This design was run with a modified .lib file in place of the original IHP SG13G2 PDK's. Gate delays, capacitances and power were changed (see the excerpt below), so these are not the results of the original IHP SG13G2. The PDK's .lef, .gds and wire RC files are unchanged.

File: config.mk
export PLATFORM = ihp-sg13g2
export DESIGN_NAME = phy_tx_serialize
export DESIGN_NICKNAME = d
export VERILOG_FILES = /design/src/rtl/phy_pkg.sv /design/src/rtl/phy_tx_byte_fifo.sv /design/src/rtl/phy_tx_serialize.sv
export SDC_FILE = /design/constraint.sdc
export NUM_CORES = 1
export LEC_CHECK = 0
export ABC_CLOCK_PERIOD_IN_PS = 1050
export BUFFER_PORTS_ARGS = -buffer_cell sg13g2_buf_2
export CAP_MARGIN = 20
export CELL_PAD_IN_SITES_DETAIL_PLACEMENT = 2
export CELL_PAD_IN_SITES_GLOBAL_PLACEMENT = 2
export CORE_MARGIN = 22
export CORE_UTILIZATION = 40
export DETAILED_ROUTE_END_ITERATION = 8
export LIB_FILES = /design/modified/sg13g2_stdcell_typ_1p20V_25C.lib
export PLACE_DENSITY_LB_ADDON = 0.1
export SYNTH_ARGS = -nofsm -noshare
export SYNTH_HDL_FRONTEND = slang
export SYNTH_SLANG_ARGS = --single-unit
File: constraint.sdc
create_clock -name clk_160mhz -period 1.05 [get_ports clk_160mhz]
set_clock_uncertainty 0.15 [all_clocks]
set_input_delay 0.21 -clock clk_160mhz [delete_from_list [all_inputs] [get_ports clk_160mhz]]
set_output_delay 0.21 -clock clk_160mhz [all_outputs]
set_load 0.005 [all_outputs]
File: src/rtl/phy_pkg.sv
// Shared constants and types for the serial TX path.
// Holds the byte/FIFO sizes, the TX state encoding and the FIFO pointer helper.
package phy_pkg;

    localparam int BYTE_W     = 8;
    localparam int FIFO_DEPTH = 2;
    localparam int ENTRY_W    = BYTE_W + 1;
    localparam int CNT_W      = $clog2(FIFO_DEPTH + 1);
    localparam int PTR_W      = (FIFO_DEPTH > 1) ? $clog2(FIFO_DEPTH) : 1;

    typedef enum logic {
        IDLE = 1'b0,
        SEND = 1'b1
    } tx_state_t;

    function automatic logic [PTR_W-1:0] ptr_inc(input logic [PTR_W-1:0] p);
        return (p == PTR_W'(FIFO_DEPTH - 1)) ? '0 : p + 1'b1;
    endfunction

endpackage

File: src/rtl/phy_tx_byte_fifo.sv
// Small byte FIFO feeding the serializer; each entry is {last, data}.
// Head is always visible; push into a full FIFO and pop from an empty one are ignored.
module phy_tx_byte_fifo
    import phy_pkg::*;
(
    input  logic               i_clk,
    input  logic               i_rst,
    input  logic               i_push,
    input  logic [ENTRY_W-1:0] i_data,
    input  logic               i_pop,
    output logic [ENTRY_W-1:0] o_head,
    output logic [CNT_W-1:0]   o_count
);

    logic [ENTRY_W-1:0] r_mem [FIFO_DEPTH];
    logic [PTR_W-1:0]   r_wr_ptr;
    logic [PTR_W-1:0]   r_rd_ptr;
    logic [CNT_W-1:0]   r_count;
    logic               w_push;
    logic               w_pop;

    assign w_push  = i_push && (r_count != CNT_W'(FIFO_DEPTH));
    assign w_pop   = i_pop && (r_count != '0);
    assign o_head  = r_mem[r_rd_ptr];
    assign o_count = r_count;

    always_ff @(posedge i_clk) begin
        if (i_rst) begin
            r_wr_ptr <= '0;
            r_rd_ptr <= '0;
            r_count  <= '0;
            for (int i = 0; i < FIFO_DEPTH; i++) begin
                r_mem[i] <= '0;
            end
        end else begin
            if (w_push) begin
                r_mem[r_wr_ptr] <= i_data;
                r_wr_ptr        <= ptr_inc(r_wr_ptr);
            end
            if (w_pop) begin
                r_rd_ptr <= ptr_inc(r_rd_ptr);
            end
            // Simultaneous push and pop leaves the count unchanged.
            case ({w_push, w_pop})
                2'b10:   r_count <= r_count + 1'b1;
                2'b01:   r_count <= r_count - 1'b1;
                default: r_count <= r_count;
            endcase
        end
    end

endmodule

File: src/rtl/phy_tx_serialize.sv
// Byte-to-serial transmitter: MSB first, one bit per clock, back-to-back bytes
// without gaps, and a sticky underrun flag when a packet starves mid-stream.
//
// state | meaning
// IDLE  | line at IDLE_LEVEL, waiting for a byte in the FIFO
// SEND  | shifting a byte out, bit_cnt 0..7
module phy_tx_serialize
    import phy_pkg::*;
#(
    parameter logic IDLE_LEVEL = 1'b0
)
(
    input  logic        clk_160mhz,
    input  logic        reset,
    input  logic        in_valid,
    input  logic [7:0]  in_data,
    input  logic        in_last,
    output logic        in_ready,
    input  logic        clr_underrun,
    output logic        TX,
    output logic        busy,
    output logic        underrun
);

    tx_state_t          r_state;
    logic [BYTE_W-1:0]  r_shift;
    logic [2:0]         r_bit_cnt;
    logic               r_last;
    logic               r_tx;
    logic               r_busy;
    logic               r_underrun;

    logic [ENTRY_W-1:0] w_head;
    logic [CNT_W-1:0]   w_fifo_count;
    logic               w_fifo_empty;
    logic               w_push;
    logic               w_pop;

    assign in_ready     = (w_fifo_count != CNT_W'(FIFO_DEPTH));
    assign w_fifo_empty = (w_fifo_count == '0);
    assign w_push       = in_valid && in_ready;
    assign w_pop        = !w_fifo_empty &&
                          ((r_state == IDLE) || ((r_state == SEND) && (r_bit_cnt == 3'd7)));

    phy_tx_byte_fifo u_fifo (
        .i_clk   (clk_160mhz),
        .i_rst   (reset),
        .i_push  (w_push),
        .i_data  ({in_last, in_data}),
        .i_pop   (w_pop),
        .o_head  (w_head),
        .o_count (w_fifo_count)
    );

    always_ff @(posedge clk_160mhz) begin
        if (reset) begin
            r_state    <= IDLE;
            r_shift    <= '0;
            r_bit_cnt  <= '0;
            r_last     <= 1'b0;
            r_tx       <= IDLE_LEVEL;
            r_busy     <= 1'b0;
            r_underrun <= 1'b0;
        end else begin
            if (clr_underrun) begin
                r_underrun <= 1'b0;
            end
            case (r_state)
                IDLE: begin
                    r_tx   <= IDLE_LEVEL;
                    r_busy <= 1'b0;
                    if (w_pop) begin
                        r_shift   <= w_head[BYTE_W-1:0];
                        r_last    <= w_head[BYTE_W];
                        r_tx      <= w_head[BYTE_W-1];
                        r_bit_cnt <= '0;
                        r_busy    <= 1'b1;
                        r_state   <= SEND;
                    end
                end
                SEND: begin
                    if (r_bit_cnt != 3'd7) begin
                        r_shift   <= r_shift << 1;
                        r_tx      <= r_shift[BYTE_W-2];
                        r_bit_cnt <= r_bit_cnt + 1'b1;
                    end else if (w_pop) begin
                        r_shift   <= w_head[BYTE_W-1:0];
                        r_last    <= w_head[BYTE_W];
                        r_tx      <= w_head[BYTE_W-1];
                        r_bit_cnt <= r_bit_cnt + 1'b1;
                    end else begin
                        r_tx      <= IDLE_LEVEL;
                        r_busy    <= 1'b0;
                        r_bit_cnt <= '0;
                        r_state   <= IDLE;
                        // Placed after the clear so a same-edge set takes priority.
                        if (!r_last) begin
                            r_underrun <= 1'b1;
                        end
                    end
                end
                default: r_state <= IDLE;
            endcase
        end
    end

    assign TX       = r_tx;
    assign busy     = r_busy;
    assign underrun = r_underrun;

endmodule

File: ihp-sg13g2_excerpts/config.mk
# Some lines of ihp-sg13g2/config.mk
# A value set with ?= is a default, which the design's own settings replace.
export DONT_USE_CELLS += \
sg13g2_lgcp_1 \
sg13g2_sighold \
sg13g2_slgcp_1 \
sg13g2_dfrbp_2
export IO_PLACER_V ?= Metal2
export IO_PLACER_H ?= Metal3
export MIN_ROUTING_LAYER    ?= Metal2
export MAX_ROUTING_LAYER    ?= Metal5
File: ihp-sg13g2_excerpts/tech.lef
# Some lines of ihp-sg13g2/lef/sg13g2_tech.lef
LAYER Metal1
  TYPE ROUTING ;
  DIRECTION HORIZONTAL ;
  PITCH 0.42 ;
  WIDTH 0.16 ;
END Metal1
LAYER Metal2
  TYPE ROUTING ;
  DIRECTION VERTICAL ;
  PITCH 0.48 ;
  WIDTH 0.20 ;
END Metal2
LAYER Metal3
  TYPE ROUTING ;
  DIRECTION HORIZONTAL ;
  PITCH 0.42 ;
  WIDTH 0.20 ;
END Metal3
LAYER Metal4
  TYPE ROUTING ;
  DIRECTION VERTICAL ;
  PITCH 0.48 ;
  WIDTH 0.20 ;
END Metal4
LAYER Metal5
  TYPE ROUTING ;
  DIRECTION HORIZONTAL ;
  PITCH 0.42 ;
  WIDTH 0.20 ;
END Metal5
# Some lines of ihp-sg13g2/lef/sg13g2_stdcell.lef
SITE CoreSite
  CLASS CORE ;
  SIZE 0.48 BY 3.78 ;
END CoreSite
File: ihp-sg13g2_excerpts/setRC.tcl
# Some lines of ihp-sg13g2/setRC.tcl
# kohm/um and pF/um, for estimates until the routed wires are extracted.
set_layer_rc -layer Metal2 -resistance 2.53519E-03 -capacitance 1.69121E-04
set_layer_rc -layer Metal3 -resistance 1.54329E-03 -capacitance 1.82832E-04
set_layer_rc -layer Metal4 -resistance 6.31424E-04 -capacitance 1.66454E-04
set_layer_rc -layer Metal5 -resistance 6.84051E-04 -capacitance 8.57431E-05
set_wire_rc -signal -resistance 2.07259E-03 -capacitance 1.73072E-04
set_wire_rc -clock -resistance 2.48603E-03 -capacitance 1.44812E-04
File: ihp-sg13g2_excerpts/modified/cells.lib
/* Modified .lib (not the original IHP SG13G2 values) */
/* Excerpt of the modified library that the flow read. Cells: for some kinds of gate, the type with
   the most instances after synthesis of run 1. It also covers part of the worst setup path after
   layout of run 1. Delay tables are given for some arcs of that path, cut to the rows and columns
   near its slews and loads. Further tables are examples, with their first few index points only.
   Other cells, attributes and tables are omitted. */
/* /design/modified/sg13g2_stdcell_typ_1p20V_25C.lib (modified) */
library (sg13g2_stdcell_typ_1p20V_25C) {
  delay_model : table_lookup;
  capacitive_load_unit (1,pf);
  leakage_power_unit : "1pW";
  time_unit : "1ns";
  voltage_unit : "1V";
  input_threshold_pct_fall : 50;
  input_threshold_pct_rise : 50;
  nom_voltage : 1.2;
  output_threshold_pct_fall : 50;
  output_threshold_pct_rise : 50;
  slew_lower_threshold_pct_fall : 20;
  slew_lower_threshold_pct_rise : 20;
  slew_upper_threshold_pct_fall : 80;
  slew_upper_threshold_pct_rise : 80;
  power_lut_template (POWER_7x7ds1) {
    variable_1 : input_transition_time;
    variable_2 : total_output_net_capacitance;
  }
  lu_table_template (TIMING_DELAY_7x7ds1) {
    variable_1 : input_net_transition;
    variable_2 : total_output_net_capacitance;
  }
  power_lut_template (passive_POWER_7x1ds1) {
    variable_1 : input_transition_time;
  }
  cell (sg13g2_a21oi_1) {
    area : 9.072;
    cell_leakage_power : 48.0803;
    pin (Y) {
      direction : "output";
      function : "!((A1*A2)+B1)";
      timing () {
        related_pin : "A1";
        timing_sense : negative_unate;
        timing_type : combinational;
        cell_rise (TIMING_DELAY_7x7ds1) {
          index_1 ("0.0186, 0.0966, 0.174");
          index_2 ("0.001, 0.0234, 0.039");
          values ( \
            "0.0304916, 0.116157, 0.174678", \
            "0.0472211, 0.137255, 0.196052", \
            "0.0563788, 0.154994, 0.214539" \
          );
        }
      }
      internal_power () {
        related_pin : "B1";
        rise_power (POWER_7x7ds1) {
          index_1 ("0.0186, 0.0966");
          index_2 ("0.001, 0.0234, 0.039");
          values ( \
            "0.00154335, 0.00185128, 0.00182287", \
            "0.00150244, 0.00168001, 0.00171306" \
          );
        }
      }
    }
    pin (A1) {
      direction : "input";
      capacitance : 0.0037674;
      rise_capacitance : 0.0037324;
      fall_capacitance : 0.0038024;
    }
    pin (A2) {
      direction : "input";
      capacitance : 0.00381186;
      rise_capacitance : 0.00386977;
      fall_capacitance : 0.00375395;
    }
    pin (B1) {
      direction : "input";
      capacitance : 0.00359786;
      rise_capacitance : 0.003686;
      fall_capacitance : 0.00350974;
    }
  }
  cell (sg13g2_and2_1) {
    area : 9.072;
    cell_leakage_power : 88.0704;
    pin (X) {
      direction : "output";
      function : "(A*B)";
      timing () {
        related_pin : "A";
        timing_sense : positive_unate;
        timing_type : combinational;
        cell_rise (TIMING_DELAY_7x7ds1) {
          index_1 ("0.0186, 0.0966, 0.174");
          index_2 ("0.001, 0.0234");
          values ( \
            "0.0338117, 0.0688918", \
            "0.0502285, 0.085805", \
            "0.0610016, 0.0969995" \
          );
        }
      }
    }
    pin (A) {
      direction : "input";
      capacitance : 0.00279682;
      rise_capacitance : 0.00279881;
      fall_capacitance : 0.00279481;
    }
    pin (B) {
      direction : "input";
      capacitance : 0.00278973;
      rise_capacitance : 0.00284845;
      fall_capacitance : 0.00273101;
    }
  }
  cell (sg13g2_buf_1) {
    area : 7.2576;
    cell_leakage_power : 41.9205;
    pin (X) {
      direction : "output";
      function : "A";
    }
    pin (A) {
      direction : "input";
      capacitance : 0.00301031;
      rise_capacitance : 0.00304933;
      fall_capacitance : 0.00297129;
    }
  }
  cell (sg13g2_buf_2) {
    area : 9.072;
    pin (X) {
      direction : "output";
      function : "A";
      timing () {
        related_pin : "A";
        timing_sense : positive_unate;
        timing_type : combinational;
        cell_fall (TIMING_DELAY_7x7ds1) {
          index_1 ("0.0186, 0.0966");
          index_2 ("0.001, 0.0468");
          values ( \
            "0.0512801, 0.102957", \
            "0.0817561, 0.134525" \
          );
        }
      }
    }
    pin (A) {
      direction : "input";
      capacitance : 0.00348362;
      rise_capacitance : 0.00354179;
      fall_capacitance : 0.00342544;
    }
  }
  cell (sg13g2_dfrbpq_1) {
    area : 48.9888;
    cell_leakage_power : 183.786;
    pin (Q) {
      direction : "output";
      function : "IQ";
      timing () {
        related_pin : "CLK";
        timing_sense : non_unate;
        timing_type : rising_edge;
        cell_rise (TIMING_DELAY_7x7ds1) {
          index_1 ("0.0186, 0.0966");
          index_2 ("0.001, 0.0234, 0.039");
          values ( \
            "0.078156, 0.110778, 0.132436", \
            "0.0969415, 0.129851, 0.151567" \
          );
        }
      }
    }
    pin (CLK) {
      direction : "input";
      capacitance : 0.00268659;
      rise_capacitance : 0.00288027;
      fall_capacitance : 0.00246063;
      internal_power () {
        rise_power (passive_POWER_7x1ds1) {
          index_1 ("0.0186, 0.0966");
          values ( \
            "0.00673855, 0.0065029" \
          );
        }
      }
    }
    pin (D) {
      direction : "input";
      capacitance : 0.00137703;
      rise_capacitance : 0.00136724;
      fall_capacitance : 0.00138683;
    }
    pin (RESET_B) {
      direction : "input";
      capacitance : 0.00493406;
      rise_capacitance : 0.00494369;
      fall_capacitance : 0.00492603;
    }
    ff (IQ,IQN) {
      clear : "RESET_B'";
      clocked_on : "CLK";
      next_state : "D";
    }
  }
  cell (sg13g2_inv_1) {
    area : 5.4432;
    cell_leakage_power : 28.3514;
    pin (Y) {
      direction : "output";
      function : "!(A)";
    }
    pin (A) {
      direction : "input";
      capacitance : 0.00326889;
      rise_capacitance : 0.00332789;
      fall_capacitance : 0.00320991;
    }
  }
  cell (sg13g2_inv_4) {
    area : 10.8864;
    pin (Y) {
      direction : "output";
      function : "!(A)";
      timing () {
        related_pin : "A";
        timing_sense : negative_unate;
        timing_type : combinational;
        cell_fall (TIMING_DELAY_7x7ds1) {
          index_1 ("0.0186, 0.0966, 0.174");
          index_2 ("0.001, 0.0936, 0.156");
          values ( \
            "0.0152887, 0.0677874, 0.100526", \
            "0.0300615, 0.110616, 0.146232", \
            "0.0375379, 0.142529, 0.184585" \
          );
        }
      }
    }
    pin (A) {
      direction : "input";
      capacitance : 0.0127921;
      rise_capacitance : 0.0130214;
      fall_capacitance : 0.0125626;
    }
  }
  cell (sg13g2_mux2_1) {
    area : 18.144;
    cell_leakage_power : 179.827;
    pin (X) {
      direction : "output";
      function : "(!S*A0)+(S*A1)";
      timing () {
        related_pin : "A0";
        timing_sense : positive_unate;
        timing_type : combinational;
        cell_rise (TIMING_DELAY_7x7ds1) {
          index_1 ("0.0186, 0.0966");
          index_2 ("0.001, 0.0234");
          values ( \
            "0.0552114, 0.104564", \
            "0.0800298, 0.129615" \
          );
        }
      }
    }
    pin (A0) {
      direction : "input";
      capacitance : 0.00330885;
      rise_capacitance : 0.00335938;
      fall_capacitance : 0.00325832;
    }
    pin (A1) {
      direction : "input";
      capacitance : 0.00343269;
      rise_capacitance : 0.00348301;
      fall_capacitance : 0.00338236;
    }
    pin (S) {
      direction : "input";
      capacitance : 0.00600987;
      rise_capacitance : 0.00606494;
      fall_capacitance : 0.0059548;
    }
  }
  cell (sg13g2_nand2_1) {
    area : 7.2576;
    cell_leakage_power : 34.1232;
    pin (Y) {
      direction : "output";
      function : "!(A*B)";
      timing () {
        related_pin : "A";
        timing_sense : negative_unate;
        timing_type : combinational;
        cell_rise (TIMING_DELAY_7x7ds1) {
          index_1 ("0.0186, 0.0966");
          index_2 ("0.001, 0.0234, 0.039");
          values ( \
            "0.0204462, 0.0781743, 0.117086", \
            "0.039335, 0.116562, 0.156862" \
          );
        }
      }
    }
    pin (A) {
      direction : "input";
      capacitance : 0.00265506;
      rise_capacitance : 0.00269343;
      fall_capacitance : 0.00261668;
    }
    pin (B) {
      direction : "input";
      capacitance : 0.00273987;
      rise_capacitance : 0.00284835;
      fall_capacitance : 0.00263138;
    }
  }
  cell (sg13g2_nor2b_1) {
    area : 9.072;
    cell_leakage_power : 88.5754;
    pin (Y) {
      direction : "output";
      function : "!(A+!B_N)";
    }
    pin (A) {
      direction : "input";
      capacitance : 0.00266037;
      rise_capacitance : 0.00272762;
      fall_capacitance : 0.00259312;
    }
    pin (B_N) {
      direction : "input";
      capacitance : 0.002062;
      rise_capacitance : 0.00208948;
      fall_capacitance : 0.00203452;
    }
  }
  cell (sg13g2_nor2b_2) {
    area : 12.7008;
    pin (Y) {
      direction : "output";
      function : "!(A+!B_N)";
      timing () {
        related_pin : "B_N";
        timing_sense : positive_unate;
        timing_type : combinational;
        cell_rise (TIMING_DELAY_7x7ds1) {
          index_1 ("0.0186, 0.0966");
          index_2 ("0.001, 0.0468");
          values ( \
            "0.0565613, 0.154067", \
            "0.0839405, 0.181531" \
          );
        }
      }
    }
    pin (A) {
      direction : "input";
      capacitance : 0.0051612;
      rise_capacitance : 0.00530346;
      fall_capacitance : 0.00501895;
    }
    pin (B_N) {
      direction : "input";
      capacitance : 0.00243923;
      rise_capacitance : 0.00247977;
      fall_capacitance : 0.00239869;
    }
  }
  cell (sg13g2_o21ai_1) {
    area : 9.072;
    cell_leakage_power : 69.652;
    pin (Y) {
      direction : "output";
      function : "!((A1+A2)*B1)";
      timing () {
        related_pin : "A1";
        timing_sense : negative_unate;
        timing_type : combinational;
        cell_rise (TIMING_DELAY_7x7ds1) {
          index_1 ("0.0186, 0.0966");
          index_2 ("0.001, 0.0234, 0.039");
          values ( \
            "0.0367628, 0.122995, 0.182041", \
            "0.0524416, 0.140818, 0.20002" \
          );
        }
      }
      internal_power () {
        related_pin : "B1";
        rise_power (POWER_7x7ds1) {
          index_1 ("0.0186, 0.0966");
          index_2 ("0.001, 0.0234, 0.039");
          values ( \
            "0.001519, 0.00197964, 0.0019728", \
            "0.00138144, 0.00176794, 0.00180289" \
          );
        }
      }
    }
    pin (A1) {
      direction : "input";
      capacitance : 0.00438302;
      rise_capacitance : 0.00450343;
      fall_capacitance : 0.0042626;
    }
    pin (A2) {
      direction : "input";
      capacitance : 0.00434278;
      rise_capacitance : 0.0045858;
      fall_capacitance : 0.00409976;
    }
    pin (B1) {
      direction : "input";
      capacitance : 0.00417252;
      rise_capacitance : 0.00428951;
      fall_capacitance : 0.00405553;
    }
  }
  cell (sg13g2_or2_1) {
    area : 9.072;
    cell_leakage_power : 51.7028;
    pin (X) {
      direction : "output";
      function : "(A+B)";
      timing () {
        related_pin : "A";
        timing_sense : positive_unate;
        timing_type : combinational;
        cell_rise (TIMING_DELAY_7x7ds1) {
          index_1 ("0.0186, 0.0966, 0.174");
          index_2 ("0.001, 0.0234, 0.039");
          values ( \
            "0.0343837, 0.074628, 0.101122", \
            "0.0570535, 0.0976171, 0.124144", \
            "0.0716732, 0.112767, 0.139268" \
          );
        }
      }
    }
    pin (A) {
      direction : "input";
      capacitance : 0.00330813;
      rise_capacitance : 0.00329546;
      fall_capacitance : 0.00332077;
    }
    pin (B) {
      direction : "input";
      capacitance : 0.00307814;
      rise_capacitance : 0.00314761;
      fall_capacitance : 0.00300866;
    }
  }
  cell (sg13g2_tiehi) {
    area : 7.2576;
    cell_leakage_power : 40.6463;
    pin (L_HI) {
      direction : "output";
      function : "1";
    }
  }
  cell (sg13g2_xnor2_1) {
    area : 14.5152;
    cell_leakage_power : 140.232;
    pin (Y) {
      direction : "output";
      function : "!(A^B)";
      timing () {
        related_pin : "A";
        timing_sense : non_unate;
        timing_type : combinational;
        cell_rise (TIMING_DELAY_7x7ds1) {
          index_1 ("0.0186, 0.0966");
          index_2 ("0.001, 0.0234, 0.039");
          values ( \
            "0.0266541, 0.0913434, 0.13541", \
            "0.0401495, 0.107106, 0.151351" \
          );
        }
      }
    }
    pin (A) {
      direction : "input";
      capacitance : 0.00494718;
      rise_capacitance : 0.00497638;
      fall_capacitance : 0.00491797;
    }
    pin (B) {
      direction : "input";
      capacitance : 0.00447771;
      rise_capacitance : 0.00449646;
      fall_capacitance : 0.00445897;
    }
  }
}
Results with the modified .lib:
After elaboration in Yosys (flattened, before gate mapping)
Memory sizes are Yosys's and may differ from the RTL's. A register that Yosys moved wholly into a read port is not among the register bits. Cells that the tools add are included.

Add/sub/neg operators: 5. Equality and inequality tests: 8. Multiplexer cells: 37. Bitwise logic cells: 1. Reduce and logical (&&, ||, !) cells: 12.

Operators with widths (number): 1-bit 2-to-1 mux (24); 8-bit 2-to-1 mux (2); 8-bit one-hot mux with 2 select lines (1); 3-bit 2-to-1 mux (3); 9-bit 2-to-1 mux (1); 9-bit OR reduction (1); 1-bit one-hot mux with 2 select lines (4); 2-bit inequality test (second input constant) (3); 3-bit one-hot mux with 2 select lines (1); 1-bit logical AND (5); 2-bit one-hot mux with 2 select lines (1); 2-bit nonzero test (2); 3-bit by 1-bit adder with 3-bit output (second input constant) (1); 3-bit equality test (second input constant) (1); 3-bit inequality test (second input constant) (1); 1-bit adder (second input constant) (2); 2-bit by 1-bit adder with 2-bit output (second input constant) (1); 2-bit by 1-bit equality test with 1-bit output (second input constant) (1); 2-bit equality test (second input constant) (1); 2-bit logical NOT (1); 2-bit by 1-bit inequality test with 1-bit output (second input constant) (1); 2-bit AND reduction (1); 2-bit by 1-bit subtractor with 2-bit output (second input constant) (1); 1-bit logical NOT (1); other kinds (2) (2).

Bits in registers: 20. Memory bits (writable): 18. Input port bits: 13. Output and inout port bits: 4. Word-level logic and storage cells: 74. Memories kept: 1.

Memory list: u_fifo.r_mem (depth 2, bits a word 9, rd ports 1, clocked after Yosys merged registers in 1, wr ports 2, RTL line phy_tx_byte_fifo.sv:15) `logic [ENTRY_W-1:0] r_mem [FIFO_DEPTH];`.

Longest topological paths before layout
Gate-level depths: netlist of run 1.

Word-level depth: 8. Depth in mapped cells: 6.

Modules after synthesis
From an unflattened synthesis of run 1, not the netlist that was laid out.

Cells, all modules: 190. Area total of the unflattened synthesis: 3610.7 sq um.

By module, submodules not included: phy_tx_byte_fifo (times used 1, cells each 105, area an instance 2139.2 sq um, sequential area each 1126.7 sq um); phy_tx_serialize (times used 1, cells each 85, area an instance 1471.5 sq um, sequential area each 734.8 sq um).

Least setup slack after synthesis of run 1
Ideal clock, no wire load.

Path kind: in2reg. Start: in in_valid. End: mem u_fifo.r_mem[0][0] (netlist bit). Library setup time: 59 ps. Arrival time: 553 ps. Data required time: 841 ps. Setup slack: 287 ps. Cell stages on the path: 4. Cells stage by stage: inv_1 nor4_2 nand2_1 o21ai_1.

RTL lines: start, declared (RTL line phy_tx_serialize.sv:15) `input logic in_valid,`; end, declared (RTL line phy_tx_byte_fifo.sv:15).

Final worst setup path of run 1
Start: reg u_fifo.r_count[1] (netlist: u_fifo.o_count[1]). End: out in_ready.

Cells in the longest elaborated chain, start to end: 1.

Ends and longest elaborated chain: start, declared (RTL line phy_tx_byte_fifo.sv:18) `logic [CNT_W-1:0] r_count;`; start signal, assigned (RTL line phy_tx_byte_fifo.sv:45) `2'b10: r_count <= r_count + 1'b1;`; start signal, assigned (RTL line phy_tx_byte_fifo.sv:46) `2'b01: r_count <= r_count - 1'b1;`; start signal, assigned (RTL line phy_tx_byte_fifo.sv:47) `default: r_count <= r_count;`; 2-bit inequality test (RTL line phy_tx_serialize.sv:39) `assign in_ready = (w_fifo_count != CNT_W'(FIFO_DEPTH));`; end, declared (RTL line phy_tx_serialize.sv:18) `output logic in_ready,`.

No other way between the ends.

The excerpt's cells in the synthesized netlist of run 1
Instances and area: dfrbpq_1 (number 38, area of all instances 1861.6 sq um); nand2_1 (number 25, area of all instances 181.4 sq um); a21oi_1 (number 24, area of all instances 217.7 sq um); o21ai_1 (number 23, area of all instances 208.7 sq um); inv_1 (number 13, area of all instances 70.8 sq um); mux2_1 (number 11, area of all instances 199.6 sq um); nor2b_1 (number 10, area of all instances 90.7 sq um); buf_1 (number 4, area of all instances 29.0 sq um); and2_1 (number 3, area of all instances 27.2 sq um); xnor2_1 (number 1, area of all instances 14.5 sq um); nor2b_2 (number 1, area of all instances 12.7 sq um); inv_4 (number 1, area of all instances 10.9 sq um); buf_2 (number 1, area of all instances 9.1 sq um); or2_1 (number 1, area of all instances 9.1 sq um); tiehi (number 1, area of all instances 7.3 sq um); types not in the excerpt (12) (number 35, area of all instances 361.1 sq um); all cells (number 192, area of all instances 3311.3 sq um).

Worst setup path after layout of run 1, arc by arc
Extracted parasitics: loads include the wires, and delays are computed at the effective capacitance, not at the whole load.

Path kind: reg2out. Clock arrival at the launching flip-flop: 0.1925 ns.

Arc by arc: dfrbpq_1 (pins CLK to Q, transitions rise to rise, input wire delay 0.0000 ns, input slew 0.0336 ns, load capacitance 0.0327 pF, arc delay 0.1271 ns); nor2b_2 (pins B_N to Y, transitions rise to rise, input wire delay 0.0003 ns, input slew 0.0690 ns, load capacitance 0.0338 pF, arc delay 0.1438 ns); inv_4 (pins A to Y, transitions rise to fall, input wire delay 0.0003 ns, input slew 0.1119 ns, load capacitance 0.0139 pF, arc delay 0.0434 ns); buf_2 (pins A to X, transitions fall to fall, input wire delay 0.0001 ns, input slew 0.0291 ns, load capacitance 0.0121 pF, arc delay 0.0678 ns).

Arrival time: 0.5756 ns. Data required time: 0.6900 ns. Setup slack: 0.1144 ns.

Results with the modified .lib:
==> metrics, run 1 <==
Hold Startpoint=r_bit_cnt[2]$_SDFFE_PP0P_; All-Layer GR Usage=under 10%; Max Cap Viol=0; setup repair bufs after CTS=0; Seq/Total Area, Yosys=between 50% and 60%; pins over their fanout limit=0; HP Class=flop to flop; vias in the first global route=1706; final period utilization=between 80% and 90%; placed cells=251; Crit path largest cell delay=0.14 ns; hold buffer count at cts=9; count of cell types in the netlist=27; NetSw=about 540 uW; Die W=~130 um; Worst VDD drop=3770 uV; internal reg-to-reg setup slack=about 0.18 ns; Die Y-Extent=between 100 and 150 um; 1st-pass router iterations=4; CP Buf/Inv Count=2; share of layout cells above drive strength 1=between 10% and 20%; I/O Pins=17; CP arrival=a little under 0.6 ns; post-synthesis cell count=around 190; WL Metal2=about 4.1 mm; Worst R2R Path Depth=5; clock power share=27.7%; maximum clock insertion buffer count=2; core area=7890 um^2; die area=18200 um^2; fmax=roughly 1.1 GHz; Min Hold Slack=just under 0.009 ns; n_diodes=0; Fillers=approximately 510; Crit. End Element=output pin; status=complete, no violations; post-route insts no fill=around 270; setup violators final=0; Yosys warning count=1; placer's final routability congestion estimate=0.475; Critical path origin=u_fifo.o_count[1]$_SDFFE_PP0P_; Layout area overhead=22.7%; Power Density=about 520 nW/um^2; Metal4 wire len=roughly 22 um; Critical Path End=in_ready; Metal3 wire len=approximately 2.7 mm; via count=~1.5k; crit-path cells=nor2b_2, inv_4, buf_2; Fin. Hold Viols=0; Sequential Power Share=approximately 61%; # port buffers=16; CTS Buf Count=9; CP max stage cell=nor2b_2; r2r startpoint=u_fifo.o_count[1]$_SDFFE_PP0P_; Worst-path clk slew=roughly 0.030 ns; Setup CP Type=flop to output pin; GRT overflow=0; initial antenna violation count=0; power after layout=approximately 2100 uW; # Taps=0; drt wl/cell=25.1 um; leakage=between 0.15 and 0.2 uW; highest routed layer=Metal4; DP HPWL=approximately 5.2 mm; Post-CTS Resized=0; mapped cell area=3310 um^2; Final Max Tran Viols=0; post-route setup TNS=0 ns; sw frac=approximately a quarter; clock root buffer=buf_4; CP delay by family, top=simple AND/OR/NAND/NOR gates; Tmin final=around 0.94 ns; startpoint types=flop; DP Worst Slack=~0.09 ns; RSZ-0062 raised after global routing=no; Crit Reg-Reg Endpoint=u_fifo.r_mem[1][3]$_SDFFCE_PN0P_; DR vias/cell=5.45; Routed WL=6.82 mm; first-pass GRT wire length=~11 mm; pin count of the biggest net entering global routing=9; CP Depth=3; CTS Sinks=38; combinational power share=between 10% and 20%; slew margin rel.=around 93%; clock insertion delay at the later pin of the skew report=~0.20 ns; Internal=~1600 uW; first-iteration detailed-routing DRC count=between 40 and 50; crit path max fanout=7; antenna viol nets, final=0; Mean Syn Cell Area=roughly 17 um^2; min setup slack post-route=between 0.1 and 0.15 ns; most frequent cells in the layout=dfrbpq_1, tiehi, nand2_1; final net count=285; CTS tree=done; std cell rows=23; Critical Path RT=about 0.69 ns; Starting Density=between 40% and 50%; post-synthesis register bit count=38; DR DRC count=0; Worst Max-Slew Pin Slew=between 0.15 and 0.2 ns; H-Tree Depth=3
## worst reg2reg max path: stages (launching register included)
cell      delay [ns]
dfrbpq_1        0.12
nor2b_2         0.09
inv_4           0.03
nand4_1         0.18
buf_4           0.14
mux2_1          0.10
## power by group through the flow
stage	clock (uW)	combinational, uW	sequential, uW
finish	588	242	1300
global route	662	273	1300
CTS	604	238	1300
detailed placement	0	218	1310
global placement	0	205	1300
floorplan	0	151	1290
## cell type report
type                            count  area (um^2)  share of cell area (%)
Clock buffer                       11          145                    3.57
Inverter                           14         81.6                    2.01
Multi-Input combinational cell    131         1280                    31.5
Sequential cell                    38         1860                    45.8
Tie cell                           38          276                    6.79
Timing Repair Buffer               40          419                    10.3
## cells by family after synthesis
kind of cell	share of synthesized area [%]
and+or+nand+nor	18.9
AOI/OAI and AO/OA	13.3
DFF	56.2
buffers and inverters	4.93
muxes	6.03
xor gates and xnor gates	0.438
other	0.219
## sequential cells by signal, indices dropped and copies added (netlist names), named ones only
signal,flops
TX,1
r_bit_cnt,3
r_state,1
underrun,1
busy,1
u_fifo.r_mem,18
u_fifo.o_count,2
r_last,1
u_fifo.r_rd_ptr,1
r_shift,7
u_fifo.r_wr_ptr,1
## per-layer routing
metal   up-vias  global-route usage [%]
Metal3       10                    7.80
Metal1      792                       -
Metal4        0                       0
Metal2      680                    15.5
Metal5        -                       0
## synthesized netlist by cell type (all sizes together)
cell type / count / share of area [%]
dfrbpq: 38 / 56
nand2: 26 / 5.8
a21oi: 24 / 6.6
o21ai: 23 / 6.3
inv: 14 / 2.5
mux2: 11 / 6.0
nor2b: 11 / 3.1
nand3: 10 / 2.7
buf: 8 / 2.5
nand2b: 8 / 2.2
nor2: 5 / 1.2
and2: 3 / 0.82
nand3b: 2 / 0.77
nand4: 2 / 0.66
a21o: 1 / 0.38
and3: 1 / 0.38
nor3: 1 / 0.27
nor4: 1 / 0.66
or2: 1 / 0.27
tiehi: 1 / 0.22
xnor2: 1 / 0.44
## how the worst min path moves through the flow
stage	end	slack, ns	cells past startpoint
2_1_floorplan	r_bit_cnt[2]$_SDFFE_PP0P_	-0.01	1
3_3_place_gp	r_bit_cnt[2]$_SDFFE_PP0P_	0.001	1
3_5_place_dp	r_bit_cnt[2]$_SDFFE_PP0P_	0.002	1
4_1_cts	u_fifo.r_mem[1][1]$_SDFFCE_PN0P_	0.003	2
5_1_grt	underrun$_SDFF_PP0_	0.004	3
6_report	r_bit_cnt[2]$_SDFFE_PP0P_	0.009	1
## metrics by stage
| step | utilization (%) | instance area, um^2 |
|---|---|---|
| after floorplan | - | 3580 |
| after global placement | 47.6 | 3750 |
| after detailed placement | 47.6 | 3750 |
| after CTS | 51.3 | 4050 |
| after global routing | 51.5 | 4060 |
| final | 51.5 | 4060 |
(Power assumes the default switching activity.)
==> run 2: changes to the inputs <==
--- a/config.mk
+++ b/config.mk
@@ -15,6 +15,7 @@
 export DETAILED_ROUTE_END_ITERATION = 8
 export LIB_FILES = /design/modified/sg13g2_stdcell_typ_1p20V_25C.lib
 export PLACE_DENSITY_LB_ADDON = 0.1
+export SETUP_SLACK_MARGIN = 0.2
 export SYNTH_ARGS = -nofsm -noshare
 export SYNTH_HDL_FRONTEND = slang
 export SYNTH_SLANG_ARGS = --single-unit
Results with the modified .lib:
==> run 2 against run 1 <==
  * Via count increased by 0.67%
  * Sequential power about the same
  * Register-to-register slack improved by 0.06 ns
  * Die area unchanged
  * Total power increased by 0.50%
  * Worst hold slack got worse by 0.0015 ns
  * Routed wire length increased by 3.1%
  * Sequential share of layout area decreased by 0.62 points
==> metrics, run 2 (same netlist as run 1, synthesis figures left out) <==
max reg flops=18 (unchanged); std cell rows=23 (unchanged); vias in the first global route=1709 (was 1706); pins over their fanout limit=0 (unchanged); 1st-pass router iterations=4 (unchanged); WHS Path Cells=1 (unchanged); clock root buffer=buf_4 (unchanged); Final Max Tran Viols=0 (unchanged); DP HPWL=5.21 mm (unchanged); # port buffers=16 (unchanged); first-iteration detailed-routing DRC count=56 (was 41); final period utilization=80.1% (was 89.1%); via count=1492 (was 1482); startpoint types=flop (unchanged); Routed WL=7.03 mm (was 6.82 mm); All-Layer GR Usage=5.65% (was 5.58%); Metal3 wire len=2.72 mm (was 2.67 mm); Crit. End Element=output pin (unchanged); core area=7890 um^2 (unchanged); n_diodes=0 (unchanged); Hold Crit Endpoint=r_bit_cnt[2]$_SDFFE_PP0P_ (unchanged); Hold Startpoint=r_bit_cnt[2]$_SDFFE_PP0P_ (unchanged); initial antenna violation count=0 (unchanged); fin util=52.3% (was 51.5%); top flop regs=u_fifo.r_mem: 18 flops, r_shift: 7 flops, r_bit_cnt: 3 flops (unchanged); Worst R2R Path Depth=7 (was 5); drt wl/cell=25.5 um (was 25.1 um); clock insertion delay at the later pin of the skew report=0.20 ns (about the same); Worst Max-Slew Pin Slew=0.170 ns (was 0.173 ns); RSZ-0062 raised after global routing=yes (was no); maximum clock insertion buffer count=2 (unchanged); GRT overflow=0 (unchanged); antenna viol nets, final=0 (unchanged); fmax=1.19 GHz (was 1.07 GHz); Layout area overhead=24.6% (was 22.7%); die area=18200 um^2 (unchanged); Die Y-Extent=135 um (unchanged); HP Class=flop to flop (unchanged); Worst VDD drop=3770 uV (about the same); post-route setup TNS=0 ns (unchanged); Reg with most FFs=u_fifo.r_mem (unchanged); Worst-path clk slew=0.04 ns (was 0.03 ns); Metal4 wire len=9 um (was 22 um); share of layout cells above drive strength 1=13.4% (was 11.8%); status=complete, no violations (unchanged); Fin. Hold Viols=0 (unchanged); Fillers=503 (was 505); CTS Buf Count=9 (unchanged); CTS Sinks=38 (unchanged); final net count=289 (was 285); first-pass GRT wire length=11.2 mm (was 11.0 mm); Starting Density=42.0% (unchanged); r2r startpoint=u_fifo.o_count[1]$_SDFFE_PP0P_ (unchanged); DR DRC count=0 (unchanged); Critical Path RT=0.69 ns (about the same); pin count of the biggest net entering global routing=9 (unchanged); # Taps=0 (unchanged); Die W=135 um (unchanged); Tmin final=0.841 ns (was 0.936 ns); slew margin rel.=93.2% (was 93.1%); Crit Reg-Reg Endpoint=u_fifo.r_mem[0][1]$_SDFFCE_PN0P_ (was u_fifo.r_mem[1][3]$_SDFFCE_PN0P_); CTS tree=done (unchanged); Power Density=518 nW/um^2 (was 523 nW/um^2); WL Metal2=4.29 mm (was 4.12 mm); crit path max fanout=3 (was 7); DR vias/cell=5.41 (was 5.45); CP arrival=0.48 ns (was 0.58 ns); most common cell after layout, fill and taps aside=tiehi; H-Tree Depth=3 (unchanged); I/O Pins=17 (unchanged); leakage=0.161 uW (was 0.164 uW); setup violators final=0 (unchanged); most frequent cells in the layout=tiehi, dfrbpq_1, nand2_1 (was dfrbpq_1, tiehi, nand2_1); internal reg-to-reg setup slack=0.24 ns (was 0.18 ns); Setup CP Type=flop to output pin (unchanged); placer's final routability congestion estimate=0.475 (unchanged); Max Cap Viol=0 (unchanged); Min Hold Slack=0.00721 ns (was 0.00873 ns)
-- run 2: changes by cell type in the layout (fill, tap and decap cells not counted), sizes merged --
cell  previous run  this run
buf             41        45
-- run 2: through the flow --
step,area (um^2),power (uW),std cells,setup WS [ns]
after floorplan,3580,1440,229,0.287
after global placement,3750,1510,251,0.127
after detailed placement,3750,1530,251,0.0911
after CTS,4070,2140,273,0.199
after global routing,4130,2240,276,0.166
final,4130,2140,276,0.209
-- run 2: what timing repair did --
action | CTS | global route
setup buffers | 2 | 2
hold buffers | 9 | 1
pin swaps | 0 | 1
gates resized for setup | 2 | 5
hold endpoints to repair | 13 | 1
setup endpoints to repair | 9 | 22
-- run 2: cell type report --
class	count	area, um^2	area share [%]
Clock buffer	11	145	3.52
Tie cell	38	276	6.68
Inverter	14	81.6	1.98
Sequential cell	38	1870	45.2
Timing Repair Buffer	44	479	11.6
Multi-Input combinational cell	131	1280	31.0
-- run 2: worst max-delay path by stage --
stage	cells past startpoint	start	end	slack (ns)
2_1_floorplan	4	in_valid	u_fifo.r_mem[0][0]$_SDFFCE_PN0P_	0.29
5_1_grt	3	u_fifo.o_count[1]$_SDFFE_PP0P_	in_ready	0.17
4_1_cts	3	u_fifo.o_count[1]$_SDFFE_PP0P_	in_ready	0.20
3_5_place_dp	6	in_valid	u_fifo.r_mem[0][4]$_SDFFCE_PN0P_	0.09
3_3_place_gp	5	reset	u_fifo.r_mem[1][4]$_SDFFCE_PN0P_	0.13
6_report	3	u_fifo.o_count[1]$_SDFFE_PP0P_	in_ready	0.21
-- run 2: power by group --
group	switching, uW	total [uW]	internal (uW)
clock network	342	591	248
registers	41.3	1300	1250
logic	160	250	89.6
-- run 2: layer usage --
layer   vias to the layer above  part of all wire, %  track usage, %
Metal5                        -                    0               0
Metal4                        0                 0.13               0
Metal3                        4                   39            7.82
Metal2                      688                   61            15.8
Metal1                      800                    -               -
-- run 2: worst max-delay path, cell delays in order (launching register included) --
cell      delay [ns]
dfrbpq_2        0.09
nor2b_2         0.09
inv_4           0.04
buf_8           0.06
